[config.mk]
export PLATFORM = asap7
export DESIGN_NAME = reg_xfer_arbiter
export DESIGN_NICKNAME = d
export VERILOG_FILES = /design/src/rtl/reg_xfer_arbiter.sv
export SDC_FILE = /design/constraint.sdc
export NUM_CORES = 1
export LEC_CHECK = 0
export BUFFER_PORTS_ARGS = -buffer_cell BUFx2_ASAP7_75t_R
export CAP_MARGIN = 20
export CORE_MARGIN = 2
export CORE_UTILIZATION = 41
export CORNER = BC
export DETAILED_ROUTE_END_ITERATION = 7
export HOLD_SLACK_MARGIN = 15.0
export PLACE_DENSITY = 0.64
export SYNTH_ARGS = -nofsm -noshare
export SYNTH_HDL_FRONTEND = slang
export SYNTH_SLANG_ARGS = --single-unit
export TNS_END_PERCENT = 100
[constraint.sdc]
# times in ps, capacitances in fF
create_clock -name clk -period 230 [get_ports clk]
set_clock_uncertainty 10 [all_clocks]
set_input_delay 23 -clock clk [delete_from_list [all_inputs] [get_ports clk]]
set_output_delay 23 -clock clk [all_outputs]
set_load 2 [all_outputs]
[src/rtl/reg_xfer_arbiter.sv]
// Round-robin sequencer for register-to-register moves over the shared bus.
// Each granted move runs DRIVE -> WRITE -> DONE with all strobes registered.
module reg_xfer_arbiter #(
    parameter int NREQ = 4,
    parameter int NREG = 16,
    parameter int SELW = 4
) (
    input  logic                 clk,
    input  logic                 clr,
    input  logic [NREQ-1:0]      req,
    input  logic [NREQ*SELW-1:0] src_sel,
    input  logic [NREQ*SELW-1:0] dst_sel,
    input  logic [NREQ-1:0]      ba_mode,
    output logic [NREQ-1:0]      gnt,
    output logic [NREQ-1:0]      done,
    output logic [NREG-1:0]      rout,
    output logic [NREG-1:0]      rin,
    output logic                 baout,
    output logic                 busy
);
    localparam int GW = (NREQ > 1) ? $clog2(NREQ) : 1;

    localparam logic [1:0] S_IDLE  = 2'd0;
    localparam logic [1:0] S_DRIVE = 2'd1;
    localparam logic [1:0] S_WRITE = 2'd2;
    localparam logic [1:0] S_DONE  = 2'd3;

    logic [1:0]      state_q, state_d;
    logic [GW-1:0]   rr_q, rr_d;
    logic [GW-1:0]   g_q, g_d;
    logic [SELW-1:0] src_q, src_d;
    logic [SELW-1:0] dst_q, dst_d;
    logic            ba_q, ba_d;
    logic [NREQ-1:0] gnt_q, gnt_d;
    logic [NREQ-1:0] done_q, done_d;
    logic [NREG-1:0] rout_q, rout_d;
    logic [NREG-1:0] rin_q, rin_d;
    logic            baout_q, baout_d;
    logic            busy_q, busy_d;

    logic [GW-1:0]   pick;
    logic            found;
    logic [SELW-1:0] pick_src;
    logic [SELW-1:0] pick_dst;

    // Out-of-range indices decode to all zeros, so no register is strobed.
    function automatic logic [NREG-1:0] dec(input logic [SELW-1:0] s);
        logic [NREG-1:0] v;
        v = '0;
        for (int r = 0; r < NREG; r++) begin
            if (s == SELW'(r)) v[r] = 1'b1;
        end
        return v;
    endfunction

    // Search upward from the slot after the last-served requester, wrapping.
    always_comb begin
        pick  = rr_q;
        found = 1'b0;
        for (int k = 1; k <= NREQ; k++) begin
            if (!found && req[(int'(rr_q) + k) % NREQ]) begin
                found = 1'b1;
                pick  = GW'((int'(rr_q) + k) % NREQ);
            end
        end
    end

    assign pick_src = src_sel[pick*SELW +: SELW];
    assign pick_dst = dst_sel[pick*SELW +: SELW];

    always_comb begin
        state_d = state_q;
        rr_d    = rr_q;
        g_d     = g_q;
        src_d   = src_q;
        dst_d   = dst_q;
        ba_d    = ba_q;
        gnt_d   = gnt_q;
        done_d  = done_q;
        rout_d  = rout_q;
        rin_d   = rin_q;
        baout_d = baout_q;
        busy_d  = busy_q;
        case (state_q)
            S_IDLE: begin
                if (found) begin
                    state_d     = S_DRIVE;
                    g_d         = pick;
                    src_d       = pick_src;
                    dst_d       = pick_dst;
                    ba_d        = ba_mode[pick];
                    gnt_d       = '0;
                    gnt_d[pick] = 1'b1;
                    rout_d      = dec(pick_src);
                    baout_d     = ba_mode[pick] && (pick_src == '0);
                    busy_d      = 1'b1;
                end
            end
            S_DRIVE: begin
                state_d = S_WRITE;
                rin_d   = dec(dst_q);
            end
            S_WRITE: begin
                state_d     = S_DONE;
                rout_d      = '0;
                rin_d       = '0;
                baout_d     = 1'b0;
                done_d      = '0;
                done_d[g_q] = 1'b1;
            end
            default: begin
                state_d = S_IDLE;
                gnt_d   = '0;
                done_d  = '0;
                busy_d  = 1'b0;
                rr_d    = g_q;
            end
        endcase
    end

    always_ff @(posedge clk or negedge clr) begin
        if (!clr) begin
            state_q <= S_IDLE;
            rr_q    <= GW'(NREQ - 1);
            g_q     <= '0;
            src_q   <= '0;
            dst_q   <= '0;
            ba_q    <= 1'b0;
            gnt_q   <= '0;
            done_q  <= '0;
            rout_q  <= '0;
            rin_q   <= '0;
            baout_q <= 1'b0;
            busy_q  <= 1'b0;
        end else begin
            state_q <= state_d;
            rr_q    <= rr_d;
            g_q     <= g_d;
            src_q   <= src_d;
            dst_q   <= dst_d;
            ba_q    <= ba_d;
            gnt_q   <= gnt_d;
            done_q  <= done_d;
            rout_q  <= rout_d;
            rin_q   <= rin_d;
            baout_q <= baout_d;
            busy_q  <= busy_d;
        end
    end

    assign gnt   = gnt_q;
    assign done  = done_q;
    assign rout  = rout_q;
    assign rin   = rin_q;
    assign baout = baout_q;
    assign busy  = busy_q;
endmodule

==> flow_summary.toml, run 1 <==
[critical_path]
end_kind = "flop"
cp.arrival_ps = 252
path_max_fanout = 5
timing.rr.end = "rout[8]"
r2r_cells = 7
rrSetupSlack_ps = -0.5
critPathKind = "flop to flop"
critPathLaunchType = "flop"
r2r_start = "rr_q[0]"
worst-endpoint-required_ps = 251

[power]
power_frac_comb_pct = 62.3
p_int_mw = 1.027
switchingPower_uw = 901.2
power.clock.fraction_pct = 8.8
seqPwrFrac_pct = 29.0
vdd_drop_max_mv = 10.48
total_power_mw = 1.929
power_switching_share_pct = 46.73
leakage_nw = 24.80
power_per_cell_area_nw_per_um2 = 34690

[clock_network]
numCtsBuffers = 5
clkLatencyLatePin_ps = 45
clock_tree.root_cell = "BUFx2"
h-tree-depth = 2
cts.clk_slew.worst_paths_ps = 39
cts_tree = "done"
clock_sinks = 52
cts.path.max_buffers = 2

[die]
die-area_um2 = 194.9
ios = 84
fp.dieW_um = 13.96
coreArea_um2 = 96.05
die_y_um = 13.96
start_util_pct = 42.37
rows = 36

[sta]
period_needed_ps = 230.5
rsz0062_at_grt = "true"
worst_pin_slew_ps = 71.08
setup_viol = 2
max-slew-margin-rel_pct = 77.79
hold_viol = 0
slew_viol_final = 0
finalWorstSetupSlack_ps = -0.4780
post-route-period-util_pct = 100.2
fmax_mhz = 4339

[synth]
synthFlopType = "DFFASRHQNx1"
synth_common_cells = "56 x INVx1, 52 x DFFASRHQNx1, 19 x AO32x1"
yosysMostFrequentCell = "INVx1"
synth.yosys.warnings = 1
synthCells = 274
synth.largest_area_cell = "DFFASRHQNx1"
yosysSeqAreaShare_pct = 48.44
synth_cell_types = 34
synthTopCellsByArea = "DFFASRHQNx1 48%, INVx1 6.0%, OAI22x1 5.7%"
ys_ff_latch = 52
synth_async_sr_flop_share_pct = 100.0
syn_avg_cell_area_um2 = 0.1485
netlist_area_um2 = 40.69
netlist.area_leader.share_pct = 48.44

[cells_and_area]
area_delta_synth_final_pct = 36.62
seqCellArea_um2 = 19.71
multiInputGateArea_um2 = 17.71
fill_cells = 527
fin_area_um2 = 55.59
stdcell_count = 530
nNetsFinal = 499
drive_above_1_share_pct = 38.43
antenna_cells = 0
finalCoreUtilization_pct = 57.88

[detailed_routing]
dr_wl_m4_um = 105
wl_per_cell_um = 1.908
drt_wl_total_mm = 1.011
routed_via_density = 6.304
vias = 3341
top_layer = "M5"
ant_nets = 0
drcViolationCount = 0
drt-initial-drc-count = 119
drt-pass1-iter-count = 3
wl_m2_um = 368
dr_wl_m3_um = 481

[worst_hold_path]
min_path_cells = 6
min_to = "baout"
min_path_type = "primary input to flop"
min_from = "ba_mode[3]"

[place]
dp.cells = 486
gp_routability_congestion = 0.5616
placed_cell_area_um2 = 51.57
place_hpwl_um = 792
io_buffers = 83

[outcome]
violations = "setup timing"
status = "complete, but fails checks"

[global_route]
first_global_vias = 3076
grt_overflow_total = 0
grtUsageTotal_pct = 6.180
grt_pass1_wl_mm = 1.575
grt_max_degree = 20

[flow_run]
max-cap-violations = 0
-- through the flow --
step	TNS (ps)	hold WS [ps]	setup slack, ps
after detailed placement	0	26.93	4.175
final	-0.6618	16.66	-0.4780
after global routing	-83.24	16.01	-6.233
after CTS	-1.628	15.44	-0.7685
after floorplan	0	-12.79	11.49
after global placement	0	26.42	6.524
-- critical path, stage by stage, from the launching register on --
cell         delay [ps]
DFFASRHQNx1          53
BUFx3                18
NAND2x1               7
OA211x2              30
OA21x2               24
OR3x2                30
AOI221x1             21
AO22x1               22
-- cell usage in the layout, fill, tap and decap left out, types with 2 or more instances in the layout --
master / instances
INVx2: 2
AND5x2: 2
OAI21x1: 7
NOR3x1: 4
BUFx2: 121
NAND2x1: 4
INVx1: 56
AOI211x1: 7
AO21x1: 14
AOI21x1: 4
OR3x1: 15
AO222x2: 3
NOR2x1: 9
OAI22x1: 16
AO22x1: 4
AO32x1: 19
AND3x1: 15
TIEHIx1: 52
AND2x2: 3
BUFx3: 18
OA21x2: 11
BUFx6f: 2
OA211x2: 3
DFFASRHQNx1: 52
OR4x1: 2
-- registers in the layout, summed over array words and instances, names as in the netlist --
name and flops:
g_q 2, gnt 4, rin 16, busy 1, dst_q 4, rout 16, done 4, rr_q 2
state_q 2, baout 1
-- cell type report --
class / count / share of cell area [%]
clock buffer: 5 / 0.6557
multi-input combinational: 152 / 31.86
timing repair buffer: 136 / 18.57
tie: 52 / 4.091
inverter: 58 / 4.616
tap: 72 / 3.777
clock inverter: 3 / 0.9704
sequential: 52 / 35.46
-- cells by family (layout without fill, tap and decap cells) --
kind of cell           after synthesis  count (layout)  share of synthesized area, %
AND/OR/NAND/NOR                     61              61                         14.65
XOR/XNOR                             1               1                        0.3941
AO/OA/AOI/OAI                       89              90                         27.16
other                                1              52                        0.1075
flip-flops                          52              52                         48.44
buffers and inverters               70             202                         9.244
-- how the worst max path moves through the flow --
stage	from	to	slack, ps	depth (start not counted)
floorplan	rr_q[0]	rout[1]	11	7
global placement	rr_q[0]	baout	7	7
detailed placement	rr_q[0]	rout[13]	4	7
CTS	rr_q[0]	rout[8]	-0.8	7
global route	rr_q[0]	rout[6]	-6	8
finish	rr_q[0]	rout[8]	-0.5	7
-- routing by layer --
layer,global-route usage [%],vias to the layer above
M1,-,1284
M4,2.850,50
M2,13.17,1793
M7,0,-
M5,2.131,0
M6,0,0
M3,12.07,214
-- power by group through the flow --
stage	Combinational [mW]	Clock, mW	Sequential, mW
6_report	1.20	0.169	0.558
3_3_place_gp	1.15	0	0.568
3_5_place_dp	1.16	0	0.569
4_1_cts	1.20	0.171	0.559
5_1_grt	1.26	0.181	0.567
2_1_floorplan	0.908	0	0.552
-- what timing repair did --
action	4_1_cts	5_1_grt
gates cloned	1	0
hold endpoints to repair	69	2
pin swaps	6	13
setup endpoints to repair	15	21
setup buffers	1	1
gates resized for setup	3	2
hold buffers	31	2
(Power assumes the default switching activity.)
==> inputs of run 2 (changes only) <==
==> constraint.sdc (replaced) <==
# times in ps, capacitances in fF
create_clock -name clk -period 230 [get_ports clk]
set_clock_uncertainty 10 [all_clocks]
set_input_delay 11.5 -clock clk [delete_from_list [all_inputs] [get_ports clk]]
set_output_delay 11.5 -clock clk [all_outputs]
set_load 2 [all_outputs]
==> run 2 against run 1 <==
Net effect: register-to-register slack lost 4 ps; sequential cell count is the same; hold slack gained 0.59 ps; global-route usage grew 0.32 points; critical path depth grew 1; combinational power grew 4%; maximum frequency shrank 1.8%; critical path type unchanged; clock-buffer cell count is the same; sequential share of layout area shrank 1.6 points; the run still ends with setup timing unresolved; final cell count grew 7.0%.
==> flow_summary.toml, run 2 (synthesis gave the netlist of run 1 again) <==
[outcome]
status = "complete, but fails checks"
violations = "setup timing"

[detailed_routing]
drt-initial-drc-count = 153
ant_nets = 0
drt-pass1-iter-count = 3
routed_via_density = 6.326
wl_per_cell_um = 1.931
drt_wl_total_mm = 1.095
drcViolationCount = 0
vias = 3587

[critical_path]
cp.arrival_ps = 255
cpMaxStageDelayCell = "DFFASRHQNx1"
max_stage_delay_ps = 55
end_kind = "flop"
path_cells = "BUFx3 > NAND2x1 > OA211x2 > OAI21x1 > BUFx3 > OAI21x1 > AND5x1 > AO32x1"
worst-endpoint-required_ps = 250
r2r_start = "rr_q[0]"
critPathLaunchType = "flop"
path_max_fanout = 6
cp_num_buf_inv = 2
critPathKind = "flop to flop"
cp_top_family = "compound AO/OA/AOI/OAI gates"
cp-startpoint = "rr_q[0]"

[clock_network]
cts.path.max_buffers = 2
cts.clk_slew.worst_paths_ps = 40
h-tree-depth = 2
clock_sinks = 52
clkLatencyLatePin_ps = 45
cts_tree = "done"
clock_tree.root_cell = "BUFx2"
numCtsBuffers = 5

[sta]
hold_viol = 0
rsz0062_at_grt = "true"
post-route-period-util_pct = 102.0
period_needed_ps = 234.7
slew_viol_final = 0
whs_ps = 17.25
worst_pin_slew_ps = 76.29
finalWorstSetupSlack_ps = -4.666
fmax_mhz = 4261
max-slew-margin-rel_pct = 76.16
setup_viol = 12

[global_route]
grtUsageTotal_pct = 6.503
grt_overflow_total = 0
grt_pass1_wl_mm = 1.663
grt_max_degree = 22
first_global_vias = 3279

[power]
leakage_nw = 26.57
vdd_drop_max_mv = 10.60
power_per_cell_area_nw_per_um2 = 34000

[place]
place_hpwl_um = 809.7
dp.cells = 486
io_buffers = 83
gp_routability_congestion = 0.5647

[die]
fp.dieW_um = 13.96
die_y_um = 13.96
coreArea_um2 = 96.05
rows = 36
die-area_um2 = 194.9
start_util_pct = 42.37
ios = 84

[cells_and_area]
drive_above_1_share_pct = 42.42
area_delta_synth_final_pct = 42.89
layout_common_cells = "152 x BUFx2, 56 x INVx1, 52 x DFFASRHQNx1, 52 x TIEHIx1, 22 x BUFx3"
antenna_cells = 0
stdcell_count = 567
finalCoreUtilization_pct = 60.53
nNetsFinal = 536
layout_commonest_cell = "BUFx2"

[worst_hold_path]
min_path_type = "primary input to asynchronous set/reset pin"

[flow_run]
max-cap-violations = 0
==> run 2: changes by cell type in the layout (fill, tap and decap cells not counted), sizes merged <==
cell	before	now
AO221	1	2
BUF	141	177
==> run 2: worst reg2reg max path, stage by stage (launching register included) <==
cell	delay, ps
DFFASRHQNx1	55
BUFx3	20
NAND2x1	9
OA211x2	24
OAI21x1	17
BUFx3	21
OAI21x1	7
AND5x1	37
AO32x1	20
==> run 2: final cells by class <==
cell class | count | area (um2)
clock buffer | 5 | 0.3645
clock inverter | 3 | 0.5395
fill | 523 | 37.91
inverter | 58 | 2.566
multi-input combinational | 153 | 17.51
sequential | 52 | 19.71
tap | 72 | 2.100
tie | 52 | 2.274
timing repair buffer | 172 | 13.08
==> run 2: path summary, 6_finish.rpt <==
check	slack, ps	to	depth (start not counted)
setup / recovery	-5	rout[5]	8
hold / removal	17	dst_q[0]	6
setup reg to reg	-5	rout[5]	8
hold reg to reg	28	rin[0]	1
max in group asynchronous	138	rin[6]	7
min in group clk	17	rout[8]	5
==> run 2: per-stage QoR <==
step	setup WS, ps	instance area (um2)	total power, mW	TNS [ps]
3_5_place_dp	4.146	51.51	1.724	0
3_3_place_gp	6.563	51.51	1.713	0
2_1_floorplan	11.49	42.92	1.460	0
5_1_grt	-11.05	58.15	2.056	-148.3
6_report	-4.666	58.15	1.977	-39.81
4_1_cts	-1.095	57.45	1.945	-1.095
==> run 2: routing by layer <==
| metal | wire length, um | GRT usage [%] |
|---|---|---|
| M3 | 549 | 13.53 |
| M2 | 383 | 13.67 |
| M4 | 118 | 2.608 |
| M7 | 0 | 0 |
| M5 | 44 | 1.759 |
| M6 | 0 | 0 |
==> run 2: repair_timing <==
item                                   in CTS  in global routing
setup buffers                               3                  3
cloned                                      1                  1
endpoints found under the hold margin      74                  2
hold buffers                               63                  2
gates resized for setup                     1                  5
setup endpoints to repair                  20                 21
pin swaps                                   6                  8
==> run 2: report_power, final <==
part	internal, mW	switching (mW)
clock network	0.0437	0.125
registers	0.468	0.0936
logic	0.546	0.700
==> inputs of run 3 (changes only) <==
- CORE_UTILIZATION: 41 -> 34
- PLACE_DENSITY: 0.64 -> 0.6
==> run 3 against run 2 <==
Net effect: the flow still finishes with violations (setup timing); critical path depth decreased by 1; combinational power about the same; maximum frequency increased by 0.40%; hold slack got worse by 0.85 ps; register-to-register slack about the same; first-iteration DRC count decreased by 24%; non-clock buffer count decreased by 10; critical path type unchanged.
==> flow_summary.toml, run 3 (synthesis gave the netlist of run 1 again) <==
[global_route]
grt_pass1_wl_mm = 1.735
grtUsageTotal_pct = 5.908
first_global_vias = 3362
grt_max_degree = 31
grt_overflow_total = 0

[sta]
hold_viol = 0
slew_viol_final = 0
period_needed_ps = 233.7
worst_pin_slew_ps = 81.04
setup_viol = 8
finalWorstSetupSlack_ps = -3.723
max-slew-margin-rel_pct = 74.68
fmax_mhz = 4279
rsz0062_at_grt = "true"
finalSetupTns_ps = -17.08
post-route-period-util_pct = 101.6

[clock_network]
numCtsBuffers = 5
cts.clk_slew.worst_paths_ps = 23
cts_tree = "done"
clock_tree.root_cell = "BUFx4"
h-tree-depth = 2
clock_sinks = 52
cts.path.max_buffers = 2
clkLatencyLatePin_ps = 45

[power]
power_switching_share_pct = 45.30
power.clock.fraction_pct = 10.1
vdd_drop_max_mv = 12.23
power_frac_comb_pct = 61.6
total_power_mw = 1.982
power_per_cell_area_nw_per_um2 = 34470
p_int_mw = 1.084
leakage_nw = 26.19
switchingPower_uw = 897.7
seqPwrFrac_pct = 28.3

[cells_and_area]
layout_common_cells = "142 x BUFx2, 56 x INVx1, 52 x DFFASRHQNx1, 52 x TIEHIx1, 18 x AO32x1"
fin_area_um2 = 57.49
nNetsFinal = 525
drive_above_1_share_pct = 41.32
layout_commonest_cell = "BUFx2"
area_delta_synth_final_pct = 41.27
stdcell_count = 562
antenna_cells = 0

[place]
io_buffers = 83
gp_routability_congestion = 0.5837
placed_cell_area_um2 = 51.48
dp.cells = 489
place_hpwl_um = 851.6

[die]
fp.dieW_um = 14.94
die_y_um = 14.94
rows = 39
coreArea_um2 = 114.3
ios = 84
die-area_um2 = 223.2
start_util_pct = 35.60

[detailed_routing]
drt_wl_total_mm = 1.082
drcViolationCount = 0
ant_nets = 0
routed_via_density = 6.214
vias = 3492
drt-initial-drc-count = 117
wl_per_cell_um = 1.925
drt-pass1-iter-count = 4

[outcome]
violations = "setup timing"
status = "complete, but fails checks"

[critical_path]
worst-endpoint-required_ps = 252
end_kind = "flop"
critPathLaunchType = "flop"
r2r_cells = 7
critPathKind = "flop to flop"
cp.arrival_ps = 255
path_max_fanout = 6

[worst_hold_path]
min_path_type = "primary input to flop"
min_path_cells = 5

[flow_run]
max-cap-violations = 0
[run 3: metal layers]
layer	vias to the layer above	wire length [um]	track usage, %	part of all wire, %
M6	0	0	0	0
M1	1336	-	-	-
M5	0	64	2.541	5.9
M3	198	529	11.90	49
M2	1899	397	12.43	37
M7	-	0	0	0
M4	59	90	1.947	8.3
[run 3: final timing paths]
kind / from / endpoint / slack, ps
worst max-delay path: rr_q[0] / rout[5] / -4
worst min-delay path: src_sel[6] / rout[2] / 16
worst max register to register: rr_q[0] / rout[5] / -4
worst min register to register: rin[10] / rin[10] / 29
max in group asynchronous: clr / rr_q[1] / 143
min in group asynchronous: clr / rin[12] / 19
[run 3: through the flow]
step / hold slack (ps) / setup WS (ps) / utilization [%]
2_1_floorplan: -24.29 / 11.49 / -
3_3_place_gp: 14.59 / 1.932 / 45.04
3_5_place_dp: 15.42 / -1.595 / 45.04
4_1_cts: 16.54 / -3.213 / 49.98
5_1_grt: 15.84 / -7.578 / 50.30
6_report: 16.40 / -3.723 / 50.30
[run 3: area by class of cell]
cell class / count / area, um2
clock buffers: 6 / 0.7436
multi-input cells: 152 / 17.48
tie cells: 52 / 2.274
flip-flops and latches: 52 / 19.71
well taps: 78 / 2.274
fillers: 615 / 56.80
repair buffers: 162 / 12.28
inverters: 58 / 2.566
clock inverters: 2 / 0.1604
[run 3: power groups by stage]
stage               Combinational, mW  Clock, mW  Sequential (mW)
detailed placement               1.15          0            0.571
global placement                 1.15          0            0.569
floorplan                       0.908          0            0.552
CTS                              1.21      0.205            0.561
global route                     1.29      0.213            0.568
finish                           1.22      0.201            0.560
[run 3: timing repair]
item,4_1_cts,5_1_grt
setup buffers,3,2
hold buffers,59,0
endpoints found under the setup margin,17,21
cloned,1,0
gates resized for setup,1,2
endpoints found under the hold margin,55,0
pin swaps,9,12
[run 3: critical path, stage by stage (launching register included)]
cell	delay (ps)
DFFASRHQNx1	53
BUFx3	18
NAND2x1	7
OA211x2	30
OAI21x1	23
OR3x1	23
AND5x1	35
AO32x1	19
